===== config.mk =====
export PLATFORM = asap7
export DESIGN_NAME = fpu_issue_wb
export DESIGN_NICKNAME = d
export VERILOG_FILES = /design/src/rtl/ibex_pkg.sv /design/src/rtl/fpu_result_fifo.sv /design/src/rtl/fpu_issue_wb.sv
export SDC_FILE = /design/constraint.sdc
export NUM_CORES = 1
export LEC_CHECK = 0
export ABC_AREA = 1
export BUFFER_PORTS_ARGS = -buffer_cell BUFx4_ASAP7_75t_R
export CORE_MARGIN = 1
export CORE_UTILIZATION = 40
export CORNER = WC
export DETAILED_ROUTE_END_ITERATION = 10
export PLACE_DENSITY = 0.66
export SETUP_SLACK_MARGIN = 15.0
export SLEW_MARGIN = 0
export SYNTH_ARGS = -nofsm -noshare
export SYNTH_HDL_FRONTEND = slang
export SYNTH_SLANG_ARGS = --single-unit
export TNS_END_PERCENT = 100

===== constraint.sdc =====
# times in ps, capacitances in fF
create_clock -name clk_i -period 395 [get_ports clk_i]
set_input_delay 19.75 -clock clk_i [delete_from_list [all_inputs] [get_ports clk_i]]
set_output_delay 19.75 -clock clk_i [all_outputs]
set_load 10 [all_outputs]

===== src/rtl/ibex_pkg.sv =====
// Shared FPU issue/writeback types: operation encoding, fclass codes and result entry layout.
package ibex_pkg;

    localparam int unsigned FPU_DEPTH = 2;
    localparam int unsigned FPU_RD_W  = 5;
    localparam int unsigned FPU_XLEN  = 32;

    typedef enum logic [2:0] {
        FP_ADD    = 3'd0,
        FP_SUB    = 3'd1,
        FP_MUL    = 3'd2,
        FP_MINMAX = 3'd3,
        FP_SGNJ   = 3'd4,
        FP_CMP    = 3'd5,
        FP_CLASS  = 3'd6,
        FP_CVT    = 3'd7
    } fp_alu_op_e;

    // One-hot fclass result, bit order as returned in the low bits of rd.
    typedef enum logic [9:0] {
        FCLASS_NEG_INF  = 10'b00_0000_0001,
        FCLASS_NEG_NORM = 10'b00_0000_0010,
        FCLASS_NEG_SUB  = 10'b00_0000_0100,
        FCLASS_NEG_ZERO = 10'b00_0000_1000,
        FCLASS_POS_ZERO = 10'b00_0001_0000,
        FCLASS_POS_SUB  = 10'b00_0010_0000,
        FCLASS_POS_NORM = 10'b00_0100_0000,
        FCLASS_POS_INF  = 10'b00_1000_0000,
        FCLASS_SNAN     = 10'b01_0000_0000,
        FCLASS_QNAN     = 10'b10_0000_0000
    } Classif_e;

    // Result FIFO entry: result in the upper bits, destination index in the lower bits.
    typedef struct packed {
        logic [FPU_XLEN-1:0] result;
        logic [FPU_RD_W-1:0] rd;
    } fpu_res_t;

endpackage


===== src/rtl/fpu_result_fifo.sv =====
// Synchronous result FIFO with push/pop/flush and occupancy count; DEPTH must be a power of two.
module fpu_result_fifo
    import ibex_pkg::*;
#(
    parameter  int unsigned DEPTH = FPU_DEPTH,
    parameter  int unsigned W     = $bits(fpu_res_t),
    localparam int unsigned PTR_W = $clog2(DEPTH),
    localparam int unsigned CNT_W = $clog2(DEPTH + 1)
) (
    input  logic             clk_i,
    input  logic             rst_ni,
    input  logic             flush_i,
    input  logic             push_i,
    input  logic [W-1:0]     data_i,
    input  logic             pop_i,
    output logic [W-1:0]     data_o,
    output logic [CNT_W-1:0] count_o
);

    logic [W-1:0]     r_mem [DEPTH];
    logic [PTR_W-1:0] r_wr_ptr;
    logic [PTR_W-1:0] r_rd_ptr;
    logic [CNT_W-1:0] r_count;

    logic w_push;
    logic w_pop;

    // A pop frees the head slot, so a push into a full FIFO is legal in the same cycle.
    assign w_pop  = pop_i & (r_count != '0);
    assign w_push = push_i & ((r_count != CNT_W'(DEPTH)) | w_pop);

    // Pointer and count update; flush empties the FIFO and overrides push/pop.
    always_ff @(posedge clk_i or negedge rst_ni) begin
        if (!rst_ni) begin
            r_wr_ptr <= '0;
            r_rd_ptr <= '0;
            r_count  <= '0;
        end else if (flush_i) begin
            r_wr_ptr <= '0;
            r_rd_ptr <= '0;
            r_count  <= '0;
        end else begin
            if (w_push) begin
                r_wr_ptr <= r_wr_ptr + PTR_W'(1);
            end
            if (w_pop) begin
                r_rd_ptr <= r_rd_ptr + PTR_W'(1);
            end
            r_count <= r_count + CNT_W'(w_push) - CNT_W'(w_pop);
        end
    end

    // Storage; cleared on reset so the head reads as zero until the first write.
    always_ff @(posedge clk_i or negedge rst_ni) begin
        if (!rst_ni) begin
            for (int unsigned i = 0; i < DEPTH; i++) begin
                r_mem[i] <= '0;
            end
        end else if (w_push && !flush_i) begin
            r_mem[r_wr_ptr] <= data_i;
        end
    end

    assign data_o  = r_mem[r_rd_ptr];
    assign count_o = r_count;

endmodule


===== src/rtl/fpu_issue_wb.sv =====
// Issue/writeback stage around the combinational bf16 FPU: execute register, result FIFO, WAW scoreboard.
module fpu_issue_wb
    import ibex_pkg::*;
#(
    parameter  int unsigned DEPTH = FPU_DEPTH,
    parameter  int unsigned RD_W  = FPU_RD_W,
    localparam int unsigned NREG  = 32'(1) << RD_W,
    localparam int unsigned ENT_W = 32 + RD_W,
    localparam int unsigned CNT_W = $clog2(DEPTH + 1)
) (
    input  logic            clk_i,
    input  logic            rst_ni,
    input  logic            flush_i,

    input  logic            req_valid_i,
    output logic            req_ready_o,
    input  fp_alu_op_e      req_op_i,
    input  logic [31:0]     req_a_i,
    input  logic [31:0]     req_b_i,
    input  logic [1:0]      req_mode_i,
    input  logic [RD_W-1:0] req_rd_i,

    output fp_alu_op_e      fpu_operator_o,
    output logic [31:0]     fpu_operand_a_o,
    output logic [31:0]     fpu_operand_b_o,
    output logic [1:0]      fpu_mode_o,
    input  logic [31:0]     fpu_result_i,

    output logic            wb_valid_o,
    input  logic            wb_ready_i,
    output logic [31:0]     wb_result_o,
    output logic [RD_W-1:0] wb_rd_o,

    output logic [NREG-1:0] pend_mask_o,
    output logic            busy_o
);

    logic             r_e_valid;
    fp_alu_op_e       r_e_op;
    logic [31:0]      r_e_a;
    logic [31:0]      r_e_b;
    logic [1:0]       r_e_mode;
    logic [RD_W-1:0]  r_e_rd;
    logic [NREG-1:0]  r_pend_mask;

    logic [NREG-1:0]  w_pend_nxt;
    logic [CNT_W-1:0] w_count;
    logic [ENT_W-1:0] w_push_data;
    logic [ENT_W-1:0] w_head;
    logic             w_fifo_nonempty;
    logic             w_fifo_room;
    logic             w_wb_pop;
    logic             w_e_adv;
    logic             w_accept;

    assign w_fifo_nonempty = (w_count != '0);
    assign w_fifo_room     = (w_count < CNT_W'(DEPTH));
    assign w_wb_pop        = w_fifo_nonempty & wb_ready_i;
    assign w_e_adv         = r_e_valid & (w_fifo_room | w_wb_pop);

    // WAW stall on any pending rd, no bypass; E must be empty or moving on this cycle.
    assign req_ready_o = ~flush_i & ~r_pend_mask[req_rd_i] & (~r_e_valid | w_e_adv);
    assign w_accept    = req_valid_i & req_ready_o;

    // Execute register: loads on accept, clears when its op moves into the FIFO, flush kills it.
    always_ff @(posedge clk_i or negedge rst_ni) begin
        if (!rst_ni) begin
            r_e_valid <= 1'b0;
            r_e_op    <= FP_ADD;
            r_e_a     <= '0;
            r_e_b     <= '0;
            r_e_mode  <= '0;
            r_e_rd    <= '0;
        end else if (flush_i) begin
            r_e_valid <= 1'b0;
            r_e_op    <= FP_ADD;
            r_e_a     <= '0;
            r_e_b     <= '0;
            r_e_mode  <= '0;
            r_e_rd    <= '0;
        end else if (w_accept) begin
            r_e_valid <= 1'b1;
            r_e_op    <= req_op_i;
            r_e_a     <= req_a_i;
            r_e_b     <= req_b_i;
            r_e_mode  <= req_mode_i;
            r_e_rd    <= req_rd_i;
        end else if (w_e_adv) begin
            r_e_valid <= 1'b0;
            r_e_op    <= FP_ADD;
            r_e_a     <= '0;
            r_e_b     <= '0;
            r_e_mode  <= '0;
            r_e_rd    <= '0;
        end
    end

    // Scoreboard next state: retire the popped rd, mark the accepted rd (x0 is never tracked).
    always_comb begin
        w_pend_nxt = r_pend_mask;
        if (w_wb_pop) begin
            w_pend_nxt[wb_rd_o] = 1'b0;
        end
        if (w_accept && (req_rd_i != '0)) begin
            w_pend_nxt[req_rd_i] = 1'b1;
        end
    end

    // Scoreboard register.
    always_ff @(posedge clk_i or negedge rst_ni) begin
        if (!rst_ni) begin
            r_pend_mask <= '0;
        end else if (flush_i) begin
            r_pend_mask <= '0;
        end else begin
            r_pend_mask <= w_pend_nxt;
        end
    end

    assign w_push_data = {fpu_result_i, r_e_rd};

    fpu_result_fifo #(
        .DEPTH (DEPTH),
        .W     (ENT_W)
    ) u_result_fifo (
        .clk_i   (clk_i),
        .rst_ni  (rst_ni),
        .flush_i (flush_i),
        .push_i  (w_e_adv),
        .data_i  (w_push_data),
        .pop_i   (w_wb_pop),
        .data_o  (w_head),
        .count_o (w_count)
    );

    assign fpu_operator_o  = r_e_op;
    assign fpu_operand_a_o = r_e_a;
    assign fpu_operand_b_o = r_e_b;
    assign fpu_mode_o      = r_e_mode;

    assign wb_valid_o  = w_fifo_nonempty;
    assign wb_result_o = w_head[ENT_W-1 -: 32];
    assign wb_rd_o     = w_head[RD_W-1:0];
    assign pend_mask_o = r_pend_mask;
    assign busy_o      = r_e_valid | w_fifo_nonempty;

    // Head must hold while writeback stalls it.
    a_head_stable: assert property (@(posedge clk_i) disable iff (!rst_ni)
        (wb_valid_o && !wb_ready_i && !flush_i) |=> (wb_valid_o && $stable(wb_result_o) && $stable(wb_rd_o)));

    // The WAW stall rules out setting and clearing the same scoreboard bit together.
    a_no_set_clr: assert property (@(posedge clk_i) disable iff (!rst_ni)
        !(w_accept && w_wb_pop && (req_rd_i == wb_rd_o) && (req_rd_i != '0)));

endmodule


==> results of run 1 <==
-- cells in the final DEF, fill, tap and decap left out, types with 33 or more instances in the layout --
| cell | n |
|---|---|
| BUFx2 | 397 |
| BUFx6f | 66 |
| BUFx4 | 209 |
| NAND2x1 | 79 |
| DFFASRHQNx1 | 185 |
| AOI21x1 | 68 |
| OAI21x1 | 87 |
| INVx1 | 119 |
| TIEHIx1 | 185 |
| AO21x1 | 111 |
| NOR2x1 | 104 |
| AND2x4 | 33 |
-- registers in the layout, summed over array words and instances (netlist names) --
name and flops:
u_result_fifo.r_mem 74, fpu_operand_a_o 32, fpu_operand_b_o 32, pend_mask_o 32, r_e_rd 5, fpu_operator_o 3, fpu_mode_o 2, u_result_fifo.count_o 2
r_e_valid 1, u_result_fifo.r_rd_ptr 1, u_result_fifo.r_wr_ptr 1
-- cell type report --
cell class                 count  share of cell area, %
sequential                   185                   31.3
timing repair buffer         724                   30.8
multi-input combinational    589                   27.6
tie                          185                   3.61
inverter                     132                   2.73
clock buffer                  22                   1.83
tap                          138                   1.79
clock inverter                 8                  0.345
-- stage by stage --
stage	util [%]	setup TNS [ps]	power [uW]	cells	worst slack (ps)
2_1_floorplan	-	-5334	929	1146	-67.5
5_1_grt	64.0	-11488	1590	1983	-95.1
3_3_place_gp	52.4	-3934	1070	1591	-45.4
3_5_place_dp	52.4	-4182	1070	1591	-49.2
6_report	64.0	-9117	1540	1983	-80.1
4_1_cts	63.4	-7523	1530	1975	-81.1
-- report_power, final --
| part | internal, uW | switching (uW) |
|---|---|---|
| clock | 176 | 162 |
| sequential | 443 | 67.9 |
| combinational | 328 | 360 |
| total | 948 | 591 |
-- worst max-delay path, stage by stage, from the launching register on --
cell and delay [ps]:
DFFASRHQNx1 109, NOR2x1 25, OAI21x1 18, AOI21x1 23, NOR2x1 27, NAND3x2 35
NOR2x2 23, BUFx2 33, AO21x2 62, BUFx12f 48, OAI21x1 24
-- repair_timing --
| item | in CTS | in global routing |
|---|---|---|
| hold buffers | 325 | 0 |
| setup buffers | 22 | 11 |
| setup endpoints to repair | 207 | 215 |
| hold endpoints to repair | 256 | 0 |
| pin swaps | 12 | 10 |
| cloned | 8 | 2 |
-- cells by family after synthesis --
logic type,synth area share [%]
buffers and inverters,8.50
and+or+nand+nor,21.2
AOI/OAI and AO/OA,20.8
other,0.0308
DFF,49.4
-- path summary, 6_finish.rpt --
kind                                                   endpoint  slack (ps)  cells after the start                      startpoint
worst max-delay path            fpu_operand_b_o[20]$_DFFE_PN0P_         -80                     10       pend_mask_o[12]$_DFF_PN0_
worst min-delay path                      r_e_rd[0]$_DFFE_PN0P_          10                      5                     req_rd_i[0]
worst max register to register  fpu_operand_b_o[20]$_DFFE_PN0P_         -80                     10       pend_mask_o[12]$_DFF_PN0_
worst min register to register   fpu_operand_b_o[4]$_DFFE_PN0P_          82                      1  fpu_operand_b_o[4]$_DFFE_PN0P_
max in group asynchronous        fpu_operand_a_o[5]$_DFFE_PN0P_         274                      6                          rst_ni
min in group asynchronous       fpu_operand_b_o[26]$_DFFE_PN0P_          27                      6                          rst_ni
-- per-layer routing --
metal,global-route usage [%],part of all wire (%),wire length (um),vias up
M5,3.22,4.0,150,2
M2,23.9,36,1360,6467
M3,22.6,50,1890,686
M4,3.12,9.8,371,157
M6,0,0,0,0
M7,0,0,0,-
M1,-,-,-,4610
==> impl_metrics.env, run 1 <==
export IMPL_port_buffers=251
export IMPL_worst_slew_pin_slew_ps=237
export IMPL_avgRoutedWirePerCell_um=1.90
export IMPL_drive_above_1_share_pct=46.0
export IMPL_hpwlAfterDp_mm=2.49
export IMPL_final_hold_viol_count=0
export IMPL_routed_wl_mm=3.78
export IMPL_gp_congestion=0.571
export IMPL_hold_path_class="in2reg"
export IMPL_place_area_um2=184
export IMPL_cts_sinks=185
export IMPL_syn_to_final_growth_pct=58.0
export IMPL_fillers=1666
export IMPL_first_pass_iters=3
export IMPL_rsz0062_at_grt="yes"
export IMPL_grt_pass1_vias=11800
export IMPL_cts_tree="done"
export IMPL_grt_max_degree=74
export IMPL_worst_clock_skew_ps=8.92
export IMPL_ioPinCount=252
export IMPL_startpoint_type="flip-flop"
export IMPL_cts_max_path_buffers=2
export IMPL_routed_via_count=11900
export IMPL_drt_initial_drc_count=237
export IMPL_drt_vias_per_instance=6.01
export IMPL_grt_overflow=0
export IMPL_yosys_area_top_type="DFFASRHQNx1"
export IMPL_start_util_pct=40.5
export IMPL_cts_max_level=4
export IMPL_dieArea_um2=434
export IMPL_synth_cell_types=28
export IMPL_yosysWarningCount=1
export IMPL_grt_util_all_layers_pct=10.8
export IMPL_clk_latency_ps=128
export IMPL_grt_pass1_wl_mm=6.01
export IMPL_antenna_cells=0
export IMPL_synthTopCellsByCount="DFFASRHQNx1 (185), INVx1 (128), AO21x1 (111)"
export IMPL_violations="negative setup slack"
export IMPL_clock_fmax_ghz=2.10
export IMPL_multi_input_area_um2=61.8
export IMPL_worst_setup_path_end_kind="flip-flop"
export IMPL_ys_ff_latch=185
export IMPL_power_density_nw_per_um2=6870
export IMPL_drc_errors=0
export IMPL_cp_required_ps=487
export IMPL_die_x_um=20.8
export IMPL_synth_top_cell_area_share_pct=49.4
export IMPL_synthArstFlopShare_pct=100
export IMPL_fp_dieH_um=20.8
export IMPL_cts_root_buf="BUFx4"
export IMPL_synth_area_per_cell_um2=0.147
export IMPL_critPathKind="reg2reg"
export IMPL_nets=1945
export IMPL_post_synth_top_count_cell="DFFASRHQNx1"
export IMPL_stdcell_area_um2=224
export IMPL_netlist_instances=962
export IMPL_fin_hold_ws_ps=9.85
export IMPL_layout_worst_path_cycle_share_pct=120
export IMPL_cts_buffers=17
export IMPL_synth_area_um2=142
export IMPL_crit_fanout=24
export IMPL_setup_viol=145
export IMPL_vdd_drop_max_uv=3600
export IMPL_synth_area_leaders="DFFASRHQNx1 (49%), OAI21x1 (7.2%), AO21x1 (6.8%)"
export IMPL_yosys_most_used_dff="DFFASRHQNx1"
export IMPL_clk_pin_slew_ps=27
export IMPL_finalWorstPathRequiredPeriod_ps=475
export IMPL_outcome="finished with violations"
export IMPL_antenna_left=0
export IMPL_finalWorstSetupSlack_ps=-80.1
export IMPL_regArea_um2=70.1
export IMPL_fp_coreArea_um2=350
export IMPL_rows=69
export IMPL_timing_slew_headroom_pct=25.8
export IMPL_drv_slew=0
export IMPL_drv_cap=0
export IMPL_leakagePower_uw=2.80
export IMPL_seq_area_frac_synth_pct=49.4
export IMPL_cp_arrival_ps=567
No activity file was read; power rests on OpenSTA's default activity.
==> run 2, diff against run 1 <==
--- a/config.mk
+++ b/config.mk
@@ -11,10 +11,13 @@
 export CORE_UTILIZATION = 40
 export CORNER = WC
 export DETAILED_ROUTE_END_ITERATION = 10
-export PLACE_DENSITY = 0.66
+export MAX_ROUTING_LAYER = M5
+export PLACE_DENSITY = 0.65
 export SETUP_SLACK_MARGIN = 15.0
 export SLEW_MARGIN = 0
 export SYNTH_ARGS = -nofsm -noshare
 export SYNTH_HDL_FRONTEND = slang
+export SYNTH_HIERARCHICAL = 1
+export SYNTH_MINIMUM_KEEP_SIZE = 0
 export SYNTH_SLANG_ARGS = --single-unit
 export TNS_END_PERCENT = 100
==> impl_metrics.env, run 2 <==
export IMPL_nets=1977
export IMPL_timing_slew_headroom_pct=26.9
export IMPL_yosys_area_top_type="DFFASRHQNx1"
export IMPL_fin_hold_ws_ps=5.77
export IMPL_clock_fmax_ghz=1.96
export IMPL_synth_area_per_cell_um2=0.149
export IMPL_setup_viol=225
export IMPL_synth_compound_area_share_pct=21.4
export IMPL_multi_input_area_um2=69.3
export IMPL_synth_xor_area_share_pct=0.111
export IMPL_hold_path_class="in2reg"
export IMPL_grt_pass1_vias=11800
export IMPL_synth_cell_types=31
export IMPL_tns_ps=-17901
export IMPL_synth_area_um2=144
export IMPL_fp_coreArea_um2=358
export IMPL_drt_initial_drc_count=172
export IMPL_antenna_cells=0
export IMPL_port_buffers=251
export IMPL_worst_slew_pin_slew_ps=234
export IMPL_routed_via_count=12400
export IMPL_yosysWarningCount=33
export IMPL_largest_register="u_result_fifo/r_mem"
export IMPL_drv_slew=0
export IMPL_ys_ff_latch=185
export IMPL_hpwlAfterDp_mm=2.52
export IMPL_grt_util_all_layers_pct=14.3
export IMPL_worst_clock_skew_ps=8.87
export IMPL_start_util_pct=40.3
export IMPL_largest_reg_flops=74
export IMPL_stdcell_area_um2=235
export IMPL_routed_wl_mm=4.05
export IMPL_final_common_cell="BUFx2"
export IMPL_rsz0062_at_grt="yes"
export IMPL_wl_m2_mm=1.42
export IMPL_synthArstFlopShare_pct=100
export IMPL_path_cells="INVx1, INVx1, NOR2x1, AO21x1, AOI21x1, NAND3x2, BUFx6f, NOR3x2, BUFx3, BUFx6f, BUFx16f, NAND2x1, OAI21x1"
export IMPL_cts_sinks=185
export IMPL_synth_top_cell_area_share_pct=48.6
export IMPL_final_cell_mix="BUFx2 (407), BUFx4 (212), DFFASRHQNx1 (185), TIEHIx1 (185), OAI21x1 (125)"
export IMPL_synth_comb_area_leader="compound AO/OA/AOI/OAI gates"
export IMPL_cp_required_ps=512
export IMPL_layout_worst_path_cycle_share_pct=129
export IMPL_grt_pass1_wl_mm=6.10
export IMPL_post_synth_top_count_cell="DFFASRHQNx1"
export IMPL_grt_max_degree=52
export IMPL_avgRoutedWirePerCell_um=2.01
export IMPL_power_density_nw_per_um2=7580
export IMPL_cts_buffers=17
export IMPL_ioPinCount=252
export IMPL_cts_max_path_buffers=2
export IMPL_die_x_um=21.0
export IMPL_synth_area_leaders="DFFASRHQNx1 (49%), OAI21x1 (10%), NAND2x1 (7.3%)"
export IMPL_fp_dieH_um=21.0
export IMPL_clk_pin_slew_ps=26
export IMPL_dieArea_um2=440
export IMPL_netlist_instances=971
export IMPL_drv_cap=0
export IMPL_syn_to_final_growth_pct=63.0
export IMPL_fillers=1688
export IMPL_worst_setup_path_end_kind="flip-flop"
export IMPL_drt_vias_per_instance=6.16
export IMPL_place_area_um2=190
export IMPL_critPathKind="reg2reg"
export IMPL_startpoint_type="flip-flop"
export IMPL_yosys_area_share_simple_pct=21.3
export IMPL_wl_m4_um=420
export IMPL_first_pass_iters=4
export IMPL_clk_latency_ps=129
export IMPL_cts_root_buf="BUFx4"
export IMPL_leakagePower_uw=3.01
export IMPL_worst_path_largest_cell_delay_ps=94
export IMPL_outcome="finished with violations"
export IMPL_synthTopCellsByCount="DFFASRHQNx1 (185), INVx1 (129), OAI21x1 (125)"
export IMPL_finalWorstPathRequiredPeriod_ps=510
export IMPL_cp_arrival_ps=627
export IMPL_cts_max_level=4
export IMPL_topRoutingLayerUsed="M5"
export IMPL_route_m3_wl_mm=2.06
export IMPL_finalWorstSetupSlack_ps=-115
export IMPL_crit_slowest_cell="DFFASRHQNx1"
export IMPL_crit_fanout=32
export IMPL_rows=70
export IMPL_vdd_drop_max_uv=3810
export IMPL_grt_overflow=0
export IMPL_antenna_left=0
export IMPL_drc_errors=0
export IMPL_regArea_um2=70.1
export IMPL_drive_above_1_share_pct=50.6
export IMPL_gp_congestion=0.614
export IMPL_final_hold_viol_count=0
export IMPL_ff2ff_setup_slack_ps=-115
export IMPL_yosys_most_used_dff="DFFASRHQNx1"
export IMPL_cts_tree="done"
export IMPL_violations="negative setup slack"
export IMPL_synthAdderAreaFrac_pct=0
export IMPL_seq_area_frac_synth_pct=48.6
## run 2: cell count changes after synthesis, moves of 3 or more
cell | previous run | this run
NOR2x1 | 105 | 77
AOI21x1 | 68 | 76
AO21x1 | 111 | 64
OAI21x1 | 87 | 125
AND3x1 | 22 | 18
AND2x2 | 58 | 54
AO21x2 | 1 | 8
NAND2x1 | 80 | 120
BUFx4f | 1 | 10
OA21x2 | 6 | 0
BUFx2 | 35 | 26
BUFx3 | 3 | 6
OR2x2 | 4 | 1
## run 2: final timing paths
check | cells after the start | to | from
setup / recovery | 13 | fpu_operand_a_o[3]$_DFFE_PN0P_ | u_result_fifo/count_o[1]$_DFF_PN0_
hold / removal | 5 | u_result_fifo/count_o[0]$_DFF_PN0_ | flush_i
setup reg to reg | 13 | fpu_operand_a_o[3]$_DFFE_PN0P_ | u_result_fifo/count_o[1]$_DFF_PN0_
hold reg to reg | 1 | u_result_fifo/r_mem[37]$_DFFE_PN0P_ | u_result_fifo/r_mem[37]$_DFFE_PN0P_
max in group asynchronous | 6 | u_result_fifo/r_mem[5]$_DFFE_PN0P_ | rst_ni
min in group asynchronous | 6 | r_e_rd[1]$_DFFE_PN0P_ | rst_ni
## run 2: layout make-up
cell class / instances / area share (%)
sequential: 185 / 29.8
tap: 140 / 1.74
tie: 185 / 3.44
multi-input combinational: 597 / 29.5
timing repair buffer: 748 / 30.8
clock inverter: 8 / 0.304
inverter: 132 / 2.59
clock buffer: 23 / 1.87
## run 2: timing repair
item	4_1_cts	5_1_grt
endpoints found under the hold margin	328	1
gates cloned	11	12
pin swaps	6	12
setup buffers	14	23
endpoints found under the setup margin	224	227
hold buffers	319	1
## run 2: logic make-up (layout without fill, tap and decap cells)
kind of cell	after synthesis	in the layout
compound gates	280	280
xor+xnor	1	1
buf+inv	188	911
flops	185	185
other cells	2	185
simple gates	315	316
## run 2: per-stage QoR
step,total power [uW],util (%),std cells,worst slack (ps)
CTS,1740,63.4,1983,-102
global route,1830,65.6,2018,-125
detailed placement,1260,52.9,1608,-79.7
floorplan,1080,-,1154,-90.9
finish,1780,65.6,2018,-115
global placement,1250,52.9,1608,-72.2
## run 2: power by group
group          switching (uW)  internal [uW]
Sequential               97.2            469
Combinational             449            409
Clock                     167            188
## run 2: critical path, delay by kind of cell (launching register included)
family / cells / cell delay (ps)
DFF: 1 / 94
and+or+nand+nor: 4 / 111
AOI/OAI and AO/OA: 3 / 84
buffers and inverters: 6 / 177
## run 2: layer usage
| layer | global-route usage, % | up-vias |
|---|---|---|
| M7 | - | - |
| M6 | - | 0 |
| M5 | 3.03 | 0 |
| M4 | 3.72 | 143 |
| M3 | 23.1 | 794 |
| M2 | 23.6 | 6804 |
| M1 | - | 4684 |
==> run 3, diff against run 2 <==
--- a/config.mk
+++ b/config.mk
@@ -8,11 +8,11 @@
 export ABC_AREA = 1
 export BUFFER_PORTS_ARGS = -buffer_cell BUFx4_ASAP7_75t_R
 export CORE_MARGIN = 1
-export CORE_UTILIZATION = 40
+export CORE_UTILIZATION = 36
 export CORNER = WC
+export CTS_BUF_LIST = BUFx8_ASAP7_75t_R
 export DETAILED_ROUTE_END_ITERATION = 10
 export MAX_ROUTING_LAYER = M5
-export PLACE_DENSITY = 0.65
 export SETUP_SLACK_MARGIN = 15.0
 export SLEW_MARGIN = 0
 export SYNTH_ARGS = -nofsm -noshare
==> impl_metrics.env, run 3 (synthesis results as in run 2) <==
export IMPL_grt_pass1_wl_mm=5.80
export IMPL_fin_hold_ws_ps=6.81
export IMPL_rsz0062_at_grt="yes"
export IMPL_cts_max_path_buffers=2
export IMPL_critPathKind="reg2reg"
export IMPL_drv_cap=0
export IMPL_drive_above_1_share_pct=45.1
export IMPL_worst_path_largest_cell_delay_ps=93
export IMPL_dieArea_um2=485
export IMPL_p_seq_share_pct=33.5
export IMPL_largest_reg_flops=74
export IMPL_worst_setup_path_end_kind="flip-flop"
export IMPL_drv_slew=0
export IMPL_first_pass_iters=4
export IMPL_largest_register="u_result_fifo/r_mem"
export IMPL_finalWorstSetupSlack_ps=-68.9
export IMPL_routed_wl_mm=3.71
export IMPL_grt_busiest_layer="M2"
export IMPL_cp_arrival_ps=528
export IMPL_clk_latency_ps=94
export IMPL_pwr_share_comb_pct=49.0
export IMPL_crit_family="simple AND/OR/NAND/NOR gates"
export IMPL_outcome="finished with violations"
export IMPL_power_density_nw_per_um2=7570
export IMPL_p_int_uw=1000
export IMPL_gp_congestion=0.618
export IMPL_cts_sinks=185
export IMPL_pwr_share_clk_pct=17.6
export IMPL_use_m3_pct=18.6
export IMPL_cts_tree="done"
export IMPL_antenna_left=0
export IMPL_wl_m2_mm=1.46
export IMPL_cp_required_ps=459
export IMPL_clk_pin_slew_ps=27
export IMPL_rows=73
export IMPL_die_x_um=22.0
export IMPL_stdcell_area_um2=223
export IMPL_crit_fanout=16
export IMPL_cts_max_level=4
export IMPL_final_cell_mix="BUFx2 (293), BUFx4 (217), DFFASRHQNx1 (185), TIEHIx1 (185), OAI21x1 (125)"
export IMPL_vdd_drop_max_uv=3980
export IMPL_syn_to_final_growth_pct=54.3
export IMPL_m4_usage_pct=3.45
export IMPL_cts_root_buf="BUFx8"
export IMPL_wl_m4_um=348
export IMPL_ioPinCount=252
export IMPL_worst_slew_pin_slew_ps=219
export IMPL_hold_path_class="in2reg"
export IMPL_port_buffers=251
export IMPL_worst_clock_skew_ps=6.17
export IMPL_power_switching_uw=679
export IMPL_drt_initial_drc_count=223
export IMPL_start_util_pct=36.6
export IMPL_antenna_cells=0
export IMPL_grt_pass1_vias=11100
export IMPL_p_sw_share_pct=40.3
export IMPL_place_ws_ps=-66.2
export IMPL_grt_max_degree=45
export IMPL_grt_overflow=0
export IMPL_layout_worst_path_cycle_share_pct=117
export IMPL_drt_vias_per_instance=6.10
export IMPL_cts_buffers=17
export IMPL_route_m3_wl_mm=1.78
export IMPL_grtUsagem2_pct=21.4
export IMPL_avgRoutedWirePerCell_um=1.96
export IMPL_fp_coreArea_um2=394
export IMPL_startpoint_type="flip-flop"
export IMPL_final_hold_viol_count=0
export IMPL_setup_viol=216
export IMPL_path_cells="INVx1, BUFx2, OR2x2, AND2x4, INVx3, AOI21x1, AND2x6, BUFx12f, AO21x2"
export IMPL_critPathBufInv=4
export IMPL_clock_fmax_ghz=2.16
export IMPL_fp_dieH_um=22.0
export IMPL_timing_slew_headroom_pct=31.6
export IMPL_final_common_cell="BUFx2"
export IMPL_leakagePower_uw=2.85
export IMPL_crit_slowest_cell="DFFASRHQNx1"
export IMPL_routed_via_count=11600
export IMPL_violations="negative setup slack"
export IMPL_drc_errors=0
export IMPL_hpwlAfterDp_mm=2.61
export IMPL_nets=1852
export IMPL_grt_util_all_layers_pct=12.3
export IMPL_place_area_um2=191
export IMPL_finalWorstPathRequiredPeriod_ps=464
## run 3: cell types whose count changed in the layout (fill, tap and decap cells not counted), moves of 12 or more
cell	previous run	this run
NAND2x1	76	107
NAND2x2	46	15
BUFx2	407	293
BUFx10	19	1
BUFx6f	70	58
BUFx8	4	22
## run 3: per-stage QoR
step | setup TNS (ps) | power (uW) | utilization, % | std cells
finish | -10592 | 1680 | 56.5 | 1898
global route | -14360 | 1740 | 56.5 | 1898
CTS | -10056 | 1680 | 56.0 | 1889
detailed placement | -8897 | 1270 | 48.6 | 1626
global placement | -8344 | 1260 | 48.6 | 1626
floorplan | -14810 | 1080 | - | 1154
## run 3: layout make-up
class                   instances  area (um^2)
clock inverters                 9        0.612
fillers                      2006          171
inverters                     132         6.08
clock buffers                  21         3.67
flip-flops and latches        185         70.1
multi-input cells             599         67.0
well taps                     146         4.26
tie cells                     185         8.09
repair buffers                621         62.6
## run 3: metal layers
metal | vias up | part of all wire (%)
M1 | 4436 | -
M2 | 6362 | 39
M3 | 628 | 48
M4 | 145 | 9.4
M5 | 0 | 3.6
M6 | 0 | 0
M7 | - | 0
## run 3: what timing repair did
| action | 4_1_cts | 5_1_grt |
|---|---|---|
| cloned | 14 | 4 |
| setup buffers | 10 | 5 |
| hold buffers | 209 | 0 |
| pin swaps | 17 | 9 |
| endpoints found under the hold margin | 182 | 0 |
| setup endpoints to repair | 225 | 225 |
## run 3: power by group through the flow
stage	Clock, uW	Combinational [uW]	Sequential [uW]
6_report	296	825	563
5_1_grt	314	855	570
4_1_cts	302	818	564
3_5_place_dp	0	703	567
3_3_place_gp	0	699	565
2_1_floorplan	0	525	559
## run 3: worst paths after layout
kind | start | to | slack [ps] | cells after the start
max | u_result_fifo/count_o[1]$_DFF_PN0_ | u_result_fifo/r_mem[15]$_DFFE_PN0P_ | -69 | 9
min | req_rd_i[4] | r_e_rd[4]$_DFFE_PN0P_ | 7 | 4
max reg2reg | u_result_fifo/count_o[1]$_DFF_PN0_ | u_result_fifo/r_mem[15]$_DFFE_PN0P_ | -69 | 9
min reg2reg | u_result_fifo/r_mem[67]$_DFFE_PN0P_ | u_result_fifo/r_mem[67]$_DFFE_PN0P_ | 79 | 1
max in group asynchronous | rst_ni | fpu_operand_a_o[19]$_DFFE_PN0P_ | 320 | 4
min in group asynchronous | rst_ni | fpu_operand_a_o[6]$_DFFE_PN0P_ | 8 | 4
## run 3: worst min-delay path: stages
cell and delay, ps:
BUFx2 24, BUFx4 45, NAND2x1 23, OAI21x1 12
